<file path="src/rtl/mmu_seq_ctrl_if.sv">
// mmu_seq_ctrl_if: job, weight/input handshake and MMU drive bundle for the systolic sequencer.
interface mmu_seq_ctrl_if #(
    parameter int DEPTH     = 4,
    parameter int BIT_WIDTH = 8,
    parameter int ROWS_W    = 16
);
    logic                       start;
    logic [ROWS_W-1:0]          num_rows;
    logic                       busy;
    logic                       done;
    logic                       wt_valid;
    logic                       wt_ready;
    logic [DEPTH*BIT_WIDTH-1:0] wt_row;
    logic                       in_valid;
    logic                       in_ready;
    logic [DEPTH*BIT_WIDTH-1:0] in_row;
    logic                       mmu_control;
    logic [DEPTH*BIT_WIDTH-1:0] mmu_wt_arr;
    logic [DEPTH*BIT_WIDTH-1:0] mmu_data_arr;
    logic [DEPTH-1:0]           res_valid;

    modport slave (
        input  start, num_rows, wt_valid, wt_row, in_valid, in_row,
        output busy, done, wt_ready, in_ready, mmu_control, mmu_wt_arr, mmu_data_arr, res_valid
    );

    modport master (
        output start, num_rows, wt_valid, wt_row, in_valid, in_row,
        input  busy, done, wt_ready, in_ready, mmu_control, mmu_wt_arr, mmu_data_arr, res_valid
    );
endinterface

</file>
<file path="src/rtl/mmu_seq_ctrl.sv">
// mmu_seq_ctrl: per-job weight load, skewed input streaming, drain and result strobes for a systolic MMU.
module mmu_seq_ctrl #(
    parameter int DEPTH     = 4,
    parameter int BIT_WIDTH = 8,
    parameter int ROWS_W    = 16,
    parameter int MMU_LAT   = 8
) (
    input logic           clk,
    input logic           rst_n,
    mmu_seq_ctrl_if.slave bus
);
    localparam int DRAIN_CYC = 2*DEPTH - 1 + MMU_LAT;
    localparam int CW        = $clog2(DRAIN_CYC + 1);
    localparam int VL        = MMU_LAT + DEPTH;
    localparam logic [CW-1:0] WT_LAST = CW'(DEPTH - 1);
    localparam logic [CW-1:0] DR_LAST = CW'(DRAIN_CYC - 1);

    typedef enum logic [2:0] {IDLE, LOAD_WT, STREAM, DRAIN, DONE} state_t;

    state_t                     state_q, state_d;
    logic [CW-1:0]              cnt_q, cnt_d;
    logic [ROWS_W-1:0]          rows_q, rows_d;
    logic [DEPTH*BIT_WIDTH-1:0] wt_q;
    logic [DEPTH*BIT_WIDTH-1:0] data_arr;
    logic [VL-1:0]              v_q;
    logic                       wt_acc, in_acc, clr;

    assign wt_acc = (state_q == LOAD_WT) && bus.wt_valid;
    assign in_acc = (state_q == STREAM) && bus.in_valid;
    assign clr    = (state_q == IDLE) && bus.start;

    always_comb begin
        state_d = state_q;
        cnt_d   = cnt_q;
        rows_d  = rows_q;
        case (state_q)
            IDLE: if (bus.start) begin
                state_d = LOAD_WT;
                rows_d  = bus.num_rows;
                cnt_d   = '0;
            end
            LOAD_WT: if (wt_acc) begin
                cnt_d = cnt_q + 1'b1;
                if (cnt_q == WT_LAST) begin
                    cnt_d   = '0;
                    state_d = (rows_q == '0) ? DRAIN : STREAM;
                end
            end
            STREAM: if (in_acc) begin
                rows_d  = rows_q - 1'b1;
                state_d = (rows_q == ROWS_W'(1)) ? DRAIN : STREAM;
            end
            DRAIN: begin
                cnt_d   = cnt_q + 1'b1;
                state_d = (cnt_q == DR_LAST) ? DONE : DRAIN;
            end
            DONE:    state_d = IDLE;
            default: state_d = IDLE;
        endcase
    end

    always_ff @(posedge clk or negedge rst_n) begin
        if (!rst_n) begin
            state_q <= IDLE;
            cnt_q   <= '0;
            rows_q  <= '0;
            wt_q    <= '0;
            v_q     <= '0;
        end else begin
            state_q <= state_d;
            cnt_q   <= cnt_d;
            rows_q  <= rows_d;
            wt_q    <= wt_acc ? bus.wt_row : '0;
            v_q     <= clr ? '0 : {v_q[VL-2:0], in_acc};
        end
    end

    // lane k gets k+1 register stages so the array sees a diagonal wavefront
    for (genvar k = 0; k < DEPTH; k++) begin : g_lane
        logic [BIT_WIDTH-1:0] sr_q [k+1];
        always_ff @(posedge clk or negedge rst_n) begin
            if (!rst_n) begin
                sr_q <= '{default: '0};
            end else if (clr) begin
                sr_q <= '{default: '0};
            end else begin
                sr_q[0] <= in_acc ? bus.in_row[k*BIT_WIDTH +: BIT_WIDTH] : '0;
                for (int j = 1; j <= k; j++) sr_q[j] <= sr_q[j-1];
            end
        end
        assign data_arr[k*BIT_WIDTH +: BIT_WIDTH] = sr_q[k];
    end

    assign bus.busy         = state_q != IDLE;
    assign bus.done         = state_q == DONE;
    assign bus.wt_ready     = state_q == LOAD_WT;
    assign bus.in_ready     = state_q == STREAM;
    assign bus.mmu_control  = state_q == LOAD_WT;
    assign bus.mmu_wt_arr   = wt_q;
    assign bus.mmu_data_arr = data_arr;
    assign bus.res_valid    = v_q[VL-1:MMU_LAT];
endmodule
</file>
<file path="src/flat_wrapper.sv">
// flat-port wrapper written by rule: the top's interface ports become plain ports
module mmu_seq_ctrl_flat 
#(
    parameter int DEPTH     = 4,
    parameter int BIT_WIDTH = 8,
    parameter int ROWS_W    = 16,
    parameter int MMU_LAT   = 8
)
  (clk, rst_n, bus_start, bus_num_rows, bus_wt_valid, bus_wt_row, bus_in_valid, bus_in_row, bus_busy, bus_done, bus_wt_ready, bus_in_ready, bus_mmu_control, bus_mmu_wt_arr, bus_mmu_data_arr, bus_res_valid);
  mmu_seq_ctrl_if #(.DEPTH(DEPTH), .BIT_WIDTH(BIT_WIDTH), .ROWS_W(ROWS_W)) bus_i ();
  input logic clk;
  input logic rst_n;
  input wire logic [$bits(bus_i.start)-1:0] bus_start;
  input wire logic [$bits(bus_i.num_rows)-1:0] bus_num_rows;
  input wire logic [$bits(bus_i.wt_valid)-1:0] bus_wt_valid;
  input wire logic [$bits(bus_i.wt_row)-1:0] bus_wt_row;
  input wire logic [$bits(bus_i.in_valid)-1:0] bus_in_valid;
  input wire logic [$bits(bus_i.in_row)-1:0] bus_in_row;
  output wire logic [$bits(bus_i.busy)-1:0] bus_busy;
  output wire logic [$bits(bus_i.done)-1:0] bus_done;
  output wire logic [$bits(bus_i.wt_ready)-1:0] bus_wt_ready;
  output wire logic [$bits(bus_i.in_ready)-1:0] bus_in_ready;
  output wire logic [$bits(bus_i.mmu_control)-1:0] bus_mmu_control;
  output wire logic [$bits(bus_i.mmu_wt_arr)-1:0] bus_mmu_wt_arr;
  output wire logic [$bits(bus_i.mmu_data_arr)-1:0] bus_mmu_data_arr;
  output wire logic [$bits(bus_i.res_valid)-1:0] bus_res_valid;
  assign bus_i.start = bus_start;
  assign bus_i.num_rows = bus_num_rows;
  assign bus_i.wt_valid = bus_wt_valid;
  assign bus_i.wt_row = bus_wt_row;
  assign bus_i.in_valid = bus_in_valid;
  assign bus_i.in_row = bus_in_row;
  assign bus_busy = bus_i.busy;
  assign bus_done = bus_i.done;
  assign bus_wt_ready = bus_i.wt_ready;
  assign bus_in_ready = bus_i.in_ready;
  assign bus_mmu_control = bus_i.mmu_control;
  assign bus_mmu_wt_arr = bus_i.mmu_wt_arr;
  assign bus_mmu_data_arr = bus_i.mmu_data_arr;
  assign bus_res_valid = bus_i.res_valid;
  mmu_seq_ctrl #(.DEPTH(DEPTH), .BIT_WIDTH(BIT_WIDTH), .ROWS_W(ROWS_W), .MMU_LAT(MMU_LAT)) u_core (.clk(clk), .rst_n(rst_n), .bus(bus_i));
endmodule
</file>
<file path="config.mk">
export PLATFORM = asap7
export DESIGN_NAME = mmu_seq_ctrl_flat
export DESIGN_NICKNAME = d
export VERILOG_FILES = /design/src/rtl/mmu_seq_ctrl_if.sv /design/src/rtl/mmu_seq_ctrl.sv /design/src/flat_wrapper.sv
export SDC_FILE = /design/constraint.sdc
export NUM_CORES = 1
export LEC_CHECK = 0
export ABC_CLOCK_PERIOD_IN_PS = 400
export BUFFER_PORTS_ARGS = -buffer_cell BUFx4_ASAP7_75t_R
export CAP_MARGIN = 40
export CORE_MARGIN = 0.75
export CORE_UTILIZATION = 56
export CORNER = TC
export CTS_CLUSTER_SIZE = 28
export DETAILED_ROUTE_END_ITERATION = 12
export PLACE_DENSITY = 0.91
export SLEW_MARGIN = 20
export SYNTH_ARGS = -nofsm -noshare
export SYNTH_HDL_FRONTEND = slang
export SYNTH_SLANG_ARGS = --single-unit
</file>
<file path="constraint.sdc">
# times in ps, capacitances in fF
create_clock -name clk -period 400 [get_ports clk]
set_input_delay 40 -clock clk [delete_from_list [all_inputs] [get_ports clk]]
set_output_delay 40 -clock clk [all_outputs]
set_load 1 [all_outputs]
</file>
Yosys cells after proc, flatten, opt, wreduce, memory -nomap -nowiden

Cells that the tools add are included.

Reduce and logical (&&, ||, !) cells: 11
Eq/ne operators: 11
Add/sub/neg operators: 2
Muxes and demuxes: 25

Operator list:

| kind                  | number |
|---|---|
| $mux 32               | 2 |
| $mux 16               | 3 |
| $mux 8                | 5 |
| $pmux 16 s2           | 1 |
| $mux 24               | 1 |
| $eq 16x1->1 const B   | 1 |
| $logic_not 16->1      | 1 |
| $sub 16x1->16 const B | 1 |
| $mux 3                | 5 |
| $mux 12               | 1 |
| $mux 4                | 3 |
| $pmux 3 s4            | 1 |
| $pmux 4 s3            | 1 |
| $eq 3x2->1 const B    | 2 |
| $ne 2x1->1 const B    | 3 |
| $reduce_and 3->1      | 2 |
| $reduce_bool 3->1     | 2 |
| $add 4x1->4 const B   | 1 |
| $eq 4x2->1 const B    | 1 |
| $eq 4x4->1 const B    | 1 |
| $reduce_and 4->1      | 1 |
| $eq 3x1->1 const B    | 1 |
| $eq 3x3->1 const B    | 1 |
| $logic_and 1x1->1     | 3 |
| other kinds (4)       | 5 |

Word-level logic and storage cells: 64
Input port bits: 85
Flip-flop bits (word level): 147
Output and inout bits: 73

Logic depth before layout (Yosys ltp)

Gate-level depths: netlist of run 1.

Depth after elaboration: 5
Depth in mapped cells: 6
Gate-level depth less buffers: 5

Least setup slack after synthesis of run 1

Ideal clock, no wire load.

Path type: reg-to-reg
From: register u_core.state_q[1]
To: register u_core.rows_q[5]
Setup time: 27.8 ps
Stages on the path, launching flop included: 6
Required time: 372.2 ps
Period minus slack after synthesis: 239.8 ps
Arrival time: 212.0 ps
Path slack: 160.2 ps
Path through: DFFASRHQNx1 AND2x2 AO21x1 BUFx3 OA211x2 OAI22x1

Word-level cells in the longest chain between the ends: 4
Elaborated cells on any way between the ends: 8
Classes of those cells: 3 x eq/ne; 1 x mux; 4 x reduce/logical

RTL lines:

| item                       | line                                   | source |
|---|---|---|
| start, declared            | mmu_seq_ctrl.sv:20                     | `state_t state_q, state_d;` |
| start signal, assigned     | mmu_seq_ctrl.sv:70                     | `state_q <= state_d;` |
| $eq 3x2->1                 | mmu_seq_ctrl.sv:29, mmu_seq_ctrl.sv:36 |  |
| $logic_and 1x1->1          | mmu_seq_ctrl.sv:29                     | `assign in_acc = (state_q == STREAM) && bus.in_valid;` |
| $ne 2x1->1 (no line)       | --                                     |  |
| $reduce_and 3->1 (no line) | --                                     |  |
| end signal, assigned       | mmu_seq_ctrl.sv:72                     | `rows_q <= rows_d;` |
| end, declared              | mmu_seq_ctrl.sv:22                     | `logic [ROWS_W-1:0] rows_q, rows_d;` |

Several ways; a longest one is shown, not always the timed one.
A chain may end at the register's enable or synchronous reset.

Final worst setup path of run 1

From: register u_core.state_q[0]
To: output port bus_in_ready

Word-level cells in the longest chain between the ends: 1

RTL lines:

| item          | line               | source |
|---|---|---|
| $eq 3x2->1    | mmu_seq_ctrl.sv:97 | `assign bus.in_ready = state_q == STREAM;` |
| end, declared | flat_wrapper.sv:22 | `output wire logic [$bits(bus_i.in_ready)-1:0] bus_in_ready;` |

Every way passes these cells.

==> impl_summary.txt, run 1 <==
----------------------------------------------------
[Status]
  Run status ... complete, no violations

[GRT]
  Global-route wire length before repair ... 3020 um
  Global routing M2 resource utilization ... 22.8%
  Most Used Layer, Global Route ... M3
  M3 track utilization from global routing ... 28.6%
  GRT Total Usage ... 12.1%
  M4 capacity usage during global routing ... 3.12%
  Number of global-route vias before repair ... 6369
  Remaining global-route overflow ... 0
  Pin count of the biggest net entering global routing ... 98

[Clocking]
  Clk sink count ... 147
  Clock transition at the registers of the reported paths ... 16 ps
  TritonCTS clock tree ... done
  Worst-Skew Late Latency ... 83 ps
  Maximum level of the CTS H-tree ... 4
  CTS Buffer Depth ... 2
  Post_cts resized ... 0
  Clock buffers created by TritonCTS ... 17
  Root cell of the clock tree ... BUFx4_ASAP7_75t_R

[Timing]
  Hold Violations, Final ... 0
  Worst slew margin ... 35.1%
  Post-route clock period utilization ... 97.8%
  Final-report setup violation count ... 0
  Transition time at the pin with the least slew margin ... 208 ps
  Final sum of negative setup slack ... 0 ps
  Shortest clock period the worst path allows after layout ... 391 ps
  Highest Clock Rate ... 2560 MHz
  Final Max Tran Viols ... 0
  Max Clock Skew ... 5.50 ps

[Worst setup path]
  Max stage delay cell, worst path ... DFFASRHQNx1_ASAP7_75t_R
  CP Capture Type ... output port
  Startpoint Class ... flop
  Cells traversed along the worst timing path ... AND2x4, NAND2x2, INVx1, BUFx4
  Crit Path Max Fanout ... 26
  Number of buffer and inverter stages on the critical path ... 2
  Kind of cell with the highest combined delay on the critical path ... simple AND/OR/NAND/NOR gates
  Worst Setup Path Type ... flop to output port
  Data arrival time of the worst path ... 351 ps
  Endpoint required time on the critical path ... 360 ps
  Slowest cell delay on critical path ... 99 ps

[Power and ir drop]
  Max rail drop VDD ... 4.33 mV
  Overall power of the completed layout ... 0.00144 W
  Leakage component of the power ... 92.5 nW
  Pwr Density ... 11300 nW/um^2

[Floorplanning]
  Area of the core region ... 157 um^2
  Vertical extent of the die ... 14.2 um
  Starting Density ... 57.5%
  Die width ... 14.2 um
  Overall die area ... 201 um^2
  Number of top-level pins ... 158
  Total number of placement rows ... 46

[Synth]
  Cell accounting for the most synthesized area ... DFFASRHQNx1_ASAP7_75t_R
  Top post-synthesis cells by area ... DFFASRHQNx1_ASAP7_75t_R 62%, NOR2x1_ASAP7_75t_R 5.9%, AND3x1_ASAP7_75t_R 4.5%
  Sequential-to-total area share from yosys stat ... 61.8%
  Post-synthesis cell area ... 90.2 um^2
  Area share of the largest cell type after synthesis ... 61.8%
  Synthesized instance count ... 540
  Share of synthesized flip-flops with an asynchronous set or reset ... 100%
  Main synth FF type ... DFFASRHQNx1_ASAP7_75t_R
  Syn_area_per_cell ... 0.167 um^2
  Number of warnings printed during yosys synthesis ... 1
  Post-synthesis register bit count ... 147
  Unique cell type count in the Yosys netlist ... 40

[Route]
  DR iter-0 viols ... 190
  Post-route DRC ... 0
  Count of vias placed by the detailed router ... 6614
  Antenna-violating nets left ... 0
  First-pass DRT Iterations ... 4
  Post-DR wirelength/cell ... 1.89 um
  Total Routed Length ... 2010 um
  Mean number of vias per cell ... 6.23

[Finish]
  Post-route core utilization ... 81.3%
  Ant. Diodes ... 0
  Area delta synth->final ... 41.4%
  Cell Count, Final, Fillers Out ... 1062
  Ratio of cells with drive above 1 in the final layout ... 43.1%
  Leading cell types in the layout, fill and taps excluded ... 158 x BUFx4_ASAP7_75t_R, 147 x BUFx2_ASAP7_75t_R, 147 x DFFASRHQNx1_ASAP7_75t_R, 147 x TIEHIx1_ASAP7_75t_R, 83 x INVx1_ASAP7_75t_R
  Final Cell Area ... 128 um^2
  Number of nets in the layout ... 1042
  Most frequent standard cell in the layout excluding fill and tap cells ... BUFx4_ASAP7_75t_R

[Hold path]
  Classification of the worst-slack hold path ... input pin to flop

[Placement]
  Inst Count DP ... 883
  Detailed-placement wirelength estimate ... 1210 um
  Cell area after placement ... 111 um^2
  Input/output buffers ... 157
  Routability-driven placement congestion ratio ... 0.569

[Job]
  Count of max-cap constraint violations ... 0

----------------------------------------------------
-- sequential cells by signal, summed over array words and instances, names as in the netlist --
register / flops
u_core.bus.mmu_data_arr: 24
u_core.bus.mmu_wt_arr: 32
u_core.cnt_q: 4
u_core.g_lane.sr_q: 56
u_core.rows_q: 16
u_core.state_q: 3
u_core.v_q: 12
-- area by class of cell --
cell class / instances / area, um^2
clock buffer: 20 / 3.95
clock inverter: 12 / 1.37
fill: 563 / 29.4
inverter: 85 / 3.76
multi-input combinational: 248 / 26.0
sequential: 147 / 55.7
tap: 92 / 2.68
tie: 147 / 6.43
timing repair buffer: 311 / 27.6
-- worst register-to-register path: cells and delay by family, from the launching register on --
family	cells	stage delay, ps
AOI/OAI and AO/OA	1	24
buffers and inverters	1	37
DFF	1	99
and+or+nand+nor	3	145
-- worst paths after layout --
| check | start | to | slack [ps] | cells after the start |
|---|---|---|---|---|
| worst max-delay path | u_core.state_q[0]$_DFFE_PN0P_ | bus_in_ready | 9 | 4 |
| worst min-delay path | bus_wt_valid | u_core.bus.mmu_wt_arr[5]$_DFF_PN0_ | 3 | 2 |
| worst max register to register | u_core.state_q[0]$_DFFE_PN0P_ | u_core.cnt_q[1]$_DFFE_PN0P_ | 75 | 5 |
| worst min register to register | u_core.g_lane[1].sr_q[8]$_DFF_PN0_ | u_core.bus.mmu_data_arr[8]$_DFF_PN0_ | 48 | 1 |
| max in group asynchronous | rst_n | u_core.rows_q[0]$_DFFE_PN0P_ | 276 | 5 |
| min in group asynchronous | rst_n | u_core.bus.mmu_wt_arr[27]$_DFF_PN0_ | 4 | 4 |
-- through the flow --
step / hold WS (ps) / setup WS (ps)
after floorplan: 18.8 / 160
after global placement: 53.1 / 94.4
after detailed placement: 53.3 / 86.6
after CTS: 0.187 / 17.0
after global routing: -0.355 / -1.00
final: 2.93 / 8.76
-- where the power goes --
part | internal (W) | switching (W) | total, W
logic | 0.000230 | 0.000230 | 0.000460
clock network | 0.000220 | 0.000185 | 0.000406
registers | 0.000487 | 0.0000833 | 0.000570
-- synth_stat cells, types with 4 or more instances --
master	instances
AND2x2_ASAP7_75t_R	37
AND3x1_ASAP7_75t_R	46
AND4x1_ASAP7_75t_R	7
AO21x1_ASAP7_75t_R	4
AOI21x1_ASAP7_75t_R	6
AOI22x1_ASAP7_75t_R	5
BUFx2_ASAP7_75t_R	46
BUFx3_ASAP7_75t_R	9
DFFASRHQNx1_ASAP7_75t_R	147
INVx1_ASAP7_75t_R	83
NAND2x1_ASAP7_75t_R	9
NOR2x1_ASAP7_75t_R	61
OA211x2_ASAP7_75t_R	12
OA21x2_ASAP7_75t_R	4
OAI22x1_ASAP7_75t_R	14
OR3x1_ASAP7_75t_R	4
OR4x1_ASAP7_75t_R	6
-- per-layer routing --
metal | part of all wire [%] | wire, um | vias up
M1 | - | - | 2392
M7 | 0 | 0 | -
M2 | 26 | 531 | 3536
M5 | 5.5 | 111 | 0
M4 | 11 | 213 | 131
M3 | 57 | 1160 | 555
M6 | 0 | 0 | 0
-- cell families after synthesis --
group	count (synthesis)	synth area share, %
other	1	0.0485
flip-flops	147	61.8
buffers and inverters	144	9.34
AO/OA/AOI/OAI	65	9.94
AND/OR/NAND/NOR	183	18.9
-- timing repair --
| item | CTS | global route |
|---|---|---|
| hold buffers | 115 | 32 |
| endpoints found under the hold margin | 126 | 32 |
| setup buffers | 0 | 0 |
(Power assumes the default switching activity.)
==> run 2: changes to the inputs <==
Settings changed: BUFFER_PORTS_ARGS -buffer_cell BUFx4_ASAP7_75t_R to -buffer_cell BUFx2_ASAP7_75t_R.
==> run 2 against run 1 <==
  * The run now ends with negative hold slack unresolved
  * Design area shrank 2.8%
  * Non-clock buffer count is 12 higher
  * Register-to-register slack better by 9.7 ps
  * Sequential power about the same
  * Clock power shrank 3%
  * Combinational power is 6.1% lower
  * Final cell count increased by 1.1%
  * Largest cell class unchanged
  * Highest routed layer unchanged
==> impl_summary.txt, run 2 (synthesis gave the netlist of run 1 again) <==
----------------------------------------------------
[Timing]
  Worst slew margin ... 20.9%
  Final-report setup violation count ... 0
  Shortest clock period the worst path allows after layout ... 382 ps
  Final Max Tran Viols ... 0
  Max Clock Skew ... 8.08 ps
  Hold Violations, Final ... 1
  Post-route clock period utilization ... 95.5%
  Final-layout worst hold slack ... -0.204 ps
  Highest Clock Rate ... 2620 MHz
  Transition time at the pin with the least slew margin ... 253 ps
  RSZ-0062 raised after global routing ... false
  Final sum of negative setup slack ... 0 ps

[Route]
  Antenna-violating nets left ... 0
  Post-route DRC ... 0
  Count of vias placed by the detailed router ... 6491
  Post-DR wirelength/cell ... 1.72 um
  DR iter-0 viols ... 243
  Total Routed Length ... 1850 um
  Mean number of vias per cell ... 6.04
  First-pass DRT Iterations ... 4

[Worst setup path]
  Slowest cell delay on critical path ... 96 ps
  CP Capture Type ... output port
  Endpoint required time on the critical path ... 360 ps
  Data arrival time of the worst path ... 342 ps
  Worst Setup Path Type ... flop to output port
  Max stage delay cell, worst path ... DFFASRHQNx1_ASAP7_75t_R
  Cells traversed along the worst timing path ... AND2x4, NAND2x2, INVx1, BUFx2
  Crit Path Max Fanout ... 26
  Startpoint Class ... flop

[Finish]
  Most frequent standard cell in the layout excluding fill and tap cells ... BUFx2_ASAP7_75t_R
  Number of nets in the layout ... 1054
  Register ranked first by flip-flop count ... u_core.g_lane.sr_q
  Area delta synth->final ... 37.4%
  Post-route core utilization ... 79.0%
  Ratio of cells with drive above 1 in the final layout ... 43.8%
  Number of flip-flops under the largest register name ... 56
  Ant. Diodes ... 0
  Leading cell types in the layout, fill and taps excluded ... 310 x BUFx2_ASAP7_75t_R, 147 x DFFASRHQNx1_ASAP7_75t_R, 147 x TIEHIx1_ASAP7_75t_R, 83 x INVx1_ASAP7_75t_R, 61 x NOR2x1_ASAP7_75t_R

[GRT]
  Remaining global-route overflow ... 0
  GRT Total Usage ... 11.6%
  Pin count of the biggest net entering global routing ... 75
  Number of global-route vias before repair ... 6243
  Global-route wire length before repair ... 2920 um

[Clocking]
  Clk sink count ... 147
  Maximum level of the CTS H-tree ... 4
  Clock buffers created by TritonCTS ... 17
  Worst-Skew Late Latency ... 85 ps
  CTS Buffer Depth ... 2
  Clock transition at the registers of the reported paths ... 17 ps
  Setup Buffers After CTS ... 0
  TritonCTS clock tree ... done
  Root cell of the clock tree ... BUFx4_ASAP7_75t_R

[Power and ir drop]
  Max rail drop VDD ... 3.80 mV
  Pwr Density ... 11200 nW/um^2
  Leakage component of the power ... 83.2 nW

[Placement]
  Input/output buffers ... 157
  Detailed-placement wirelength estimate ... 1130 um
  Routability-driven placement congestion ratio ... 0.577

[Status]
  Violated checks ... negative hold slack
  Run status ... finished, violations left

[Hold path]
  Classification of the worst-slack hold path ... input pin to asynchronous set/reset pin

[Floorplanning]
  Starting Density ... 57.5%
  Number of top-level pins ... 158
  Total number of placement rows ... 46
  Die width ... 14.2 um
  Area of the core region ... 157 um^2
  Vertical extent of the die ... 14.2 um
  Overall die area ... 201 um^2

[Job]
  Count of max-cap constraint violations ... 0

----------------------------------------------------
==> run 2: cell types whose count changed in the layout (fill, tap and decap cells not counted), sizes merged <==
cell     change
CKINVDC      +1
BUF         +11
==> run 2: path summary, 6_finish.rpt <==
kind / from / slack, ps / end / cells after the start
worst max-delay path: u_core.state_q[0]$_DFFE_PN0P_ / 18 / bus_in_ready / 4
worst max register to register: u_core.state_q[0]$_DFFE_PN0P_ / 84 / u_core.v_q[11]$_DFF_PN0_ / 4
max in group asynchronous: rst_n / 232 / u_core.g_lane[3].sr_q[9]$_DFF_PN0_ / 4
worst min-delay path: rst_n / -0.2 / u_core.rows_q[8]$_DFFE_PN0P_ / 3
min in group clk: bus_num_rows[9] / 6 / u_core.rows_q[9]$_DFFE_PN0P_ / 3
worst min register to register: u_core.g_lane[3].sr_q[16]$_DFF_PN0_ / 48 / u_core.g_lane[3].sr_q[8]$_DFF_PN0_ / 1
==> run 2: where the power goes <==
group	total, W	switching, W	internal [W]
sequential	0.000569	0.0000822	0.000487
combinational	0.000432	0.000227	0.000205
clock	0.000392	0.000184	0.000208
==> run 2: through the flow <==
stage / power [W] / hold WS, ps / cell area (um^2) / std cells / setup slack [ps]
final: 0.00139 / -0.204 / 124 / 1074 / 18.2
after global placement: 0.000966 / 53.1 / 107 / 888 / 97.6
after floorplan: 0.000918 / 18.8 / 96.6 / 686 / 160
after global routing: 0.00144 / 1.85 / 124 / 1074 / 4.82
after detailed placement: 0.000975 / 53.4 / 107 / 888 / 93.5
after CTS: 0.00139 / 0.301 / 124 / 1071 / 26.1
==> run 2: area by class of cell <==
class	instances	area [um^2]
Tap cell	92	2.68
Inverter	85	3.76
Sequential cell	147	55.7
Multi-Input combinational cell	248	26.0
Timing Repair Buffer	323	24.0
Fill cell	593	33.0
Clock inverter	13	1.63
Tie cell	147	6.43
Clock buffer	19	3.72
==> run 2: layer usage <==
layer	track usage (%)	routed length, um	vias to the layer above
M7	0	0	-
M6	0	0	0
M5	4.12	96	0
M4	3.28	182	129
M3	26.4	1040	497
M2	22.8	526	3449
M1	-	-	2416
==> run 2: what timing repair did <==
| action | CTS | global route |
|---|---|---|
| hold buffers | 151 | 3 |
| resized for setup | 0 | 0 |
| hold endpoints to repair | 149 | 4 |
==> run 2: worst max-delay path, delay by kind of cell, from the launching register on <==
| kind | cells | cell delay [ps] |
|---|---|---|
| buffers and inverters | 2 | 52 |
| flip-flops | 1 | 96 |
| AND/OR/NAND/NOR | 2 | 102 |
==> run 3: changes to the inputs <==
Settings changed: CORE_ASPECT_RATIO from default to 0.7, MAX_ROUTING_LAYER from default to M5.
==> run 3 against run 2 <==
  * The flow now finishes without violations
  * Power up 1.4%
  * Flip-flop and latch count unchanged
  * Fmax down 0.83%
  * Via count increased by 1.3%
  * Largest power group unchanged
  * Hold slack improved by 3.2 ps
  * Die area grew 0.30%
==> impl_summary.txt, run 3 (synthesis gave the netlist of run 1 again) <==
----------------------------------------------------
[Power and ir drop]
  Switching share of power ... 34.2%
  Part of the power in registers ... 39.9%
  Clk network pwr share ... 29.0%
  Max rail drop VDD ... 5.47 mV
  Overall power of the completed layout ... 0.00141 W
  Net Switching ... 0.000484 W
  Leakage component of the power ... 84.6 nW
  Pwr Density ... 11400 nW/um^2
  Combinational share of power ... 31.1%
  Internal ... 0.000929 W

[Route]
  Post-DR wirelength/cell ... 1.75 um
  Total Routed Length ... 1870 um
  Routed length on M2 ... 607 um
  First-pass DRT Iterations ... 4
  M3 Routed Length ... 985 um
  Mean number of vias per cell ... 6.13
  Post-route DRC ... 0
  DR iter-0 viols ... 189
  Total length of routed M4 wires ... 218 um
  Highest metal layer used by the detailed router ... M5
  Count of vias placed by the detailed router ... 6576
  Antenna-violating nets left ... 0

[Finish]
  Area delta synth->final ... 37.7%
  Final-layout fill cell count ... 694
  Cell Count, Final, Fillers Out ... 1072
  Register ranked first by flip-flop count ... u_core.g_lane.sr_q
  Ant. Diodes ... 0
  Ratio of cells with drive above 1 in the final layout ... 44.5%
  Leading cell types in the layout, fill and taps excluded ... 324 x BUFx2_ASAP7_75t_R, 147 x DFFASRHQNx1_ASAP7_75t_R, 147 x TIEHIx1_ASAP7_75t_R, 83 x INVx1_ASAP7_75t_R, 61 x NOR2x1_ASAP7_75t_R
  Number of flip-flops under the largest register name ... 56
  Post-route core utilization ... 78.0%
  Most frequent standard cell in the layout excluding fill and tap cells ... BUFx2_ASAP7_75t_R
  Number of nets in the layout ... 1066

[Worst setup path]
  Worst Setup Path Type ... flop to output port
  Slowest cell delay on critical path ... 95 ps
  Startpoint Class ... flop
  Cells traversed along the worst timing path ... AND2x4, NAND2x2, INVx1, BUFx2
  Data arrival time of the worst path ... 345 ps
  CP Capture Type ... output port
  Crit Path Max Fanout ... 26
  Max stage delay cell, worst path ... DFFASRHQNx1_ASAP7_75t_R
  Endpoint required time on the critical path ... 360 ps

[Floorplanning]
  Starting Density ... 56.7%
  Die width ... 16.7 um
  Overall die area ... 202 um^2
  Total number of placement rows ... 39
  Area of the core region ... 159 um^2
  Number of top-level pins ... 158
  Vertical extent of the die ... 12.1 um

[Clocking]
  Clk sink count ... 147
  Clock buffers created by TritonCTS ... 17
  Maximum level of the CTS H-tree ... 4
  Worst-Skew Late Latency ... 86 ps
  Clock transition at the registers of the reported paths ... 16 ps
  Root cell of the clock tree ... BUFx4_ASAP7_75t_R
  CTS Buffer Depth ... 2
  TritonCTS clock tree ... done
  Post_cts resized ... 0

[Placement]
  Input/output buffers ... 157
  Detailed-placement wirelength estimate ... 1100 um
  Inst Count DP ... 870
  Routability-driven placement congestion ratio ... 0.606

[Timing]
  Hold Violations, Final ... 0
  Max Clock Skew ... 8.17 ps
  Final-report setup violation count ... 0
  Post-route clock period utilization ... 96.3%
  Final Max Tran Viols ... 0
  Worst slew margin ... 46.2%
  Highest Clock Rate ... 2600 MHz
  Final sum of negative setup slack ... 0 ps
  Transition time at the pin with the least slew margin ... 172 ps
  Shortest clock period the worst path allows after layout ... 385 ps

[Hold path]
  Classification of the worst-slack hold path ... input pin to asynchronous set/reset pin

[GRT]
  Global-route wire length before repair ... 2940 um
  Number of global-route vias before repair ... 6247
  Remaining global-route overflow ... 0
  Pin count of the biggest net entering global routing ... 72
  GRT Total Usage ... 14.8%

[Status]
  Run status ... complete, no violations

[Job]
  Count of max-cap constraint violations ... 0

----------------------------------------------------
==> run 3: changes by cell type in the layout (fill, tap and decap cells not counted), sizes merged <==
| cell | before | now |
|---|---|---|
| BUF | 342 | 358 |
| CKINVDC | 2 | 0 |
| INV | 96 | 94 |
==> run 3: worst paths after layout <==
| path | startpoint | endpoint | cells after the start | slack (ps) |
|---|---|---|---|---|
| max | u_core.state_q[2]$_DFFE_PN0P_ | bus_in_ready | 4 | 15 |
| min in group clk | bus_wt_row[2] | u_core.bus.mmu_wt_arr[2]$_DFF_PN0_ | 4 | 3 |
| max reg2reg | u_core.state_q[1]$_DFFE_PN0P_ | u_core.rows_q[9]$_DFFE_PN0P_ | 4 | 74 |
| min | rst_n | u_core.g_lane[3].sr_q[30]$_DFF_PN0_ | 3 | 3 |
| max in group asynchronous | rst_n | u_core.rows_q[7]$_DFFE_PN0P_ | 3 | 326 |
| min reg2reg | u_core.g_lane[3].sr_q[26]$_DFF_PN0_ | u_core.g_lane[3].sr_q[18]$_DFF_PN0_ | 1 | 47 |
==> run 3: worst max-delay path, delay by kind of cell (launching register included) <==
| family | cells | cell delay, ps |
|---|---|---|
| DFF | 1 | 95 |
| buffers and inverters | 2 | 52 |
| and+or+nand+nor | 2 | 107 |
==> run 3: routing by layer <==
layer | up-vias | global-route usage, %
M3 | 506 | 24.0
M6 | 0 | -
M2 | 3540 | 24.2
M5 | 0 | 3.25
M4 | 90 | 4.10
M7 | - | -
M1 | 2440 | -
==> run 3: stage by stage <==
stage	area, um^2	hold WS [ps]	setup slack (ps)
2_1_floorplan	96.6	18.8	160
3_3_place_gp	107	53.0	88.1
3_5_place_dp	107	53.4	85.4
4_1_cts	123	1.02	16.2
5_1_grt	124	-0.0598	-1.26
6_report	124	2.99	15.0
==> run 3: timing repair <==
action,in CTS,in global routing
hold buffers,152,15
endpoints found under the hold margin,113,15
setup buffers,0,3
setup endpoints to repair,0,1
==> run 3: power groups by stage <==
| stage | logic (W) | registers [W] | clock network, W |
|---|---|---|---|
| 2_1_floorplan | 0.000360 | 0.000558 | 0 |
| 3_3_place_gp | 0.000391 | 0.000572 | 0 |
| 3_5_place_dp | 0.000397 | 0.000574 | 0 |
| 4_1_cts | 0.000422 | 0.000566 | 0.000412 |
| 5_1_grt | 0.000463 | 0.000568 | 0.000426 |
| 6_report | 0.000440 | 0.000563 | 0.000410 |
==> run 3: area by class of cell <==
type	count	area [um^2]	share of cell area, %
clock buffer	23	4.37	3.52
tie	147	6.43	5.17
sequential	147	55.7	44.8
tap	78	2.27	1.83
timing repair buffer	335	24.8	20.0
clock inverter	9	0.831	0.669
inverter	85	3.76	3.03
multi-input combinational	248	26.0	20.9
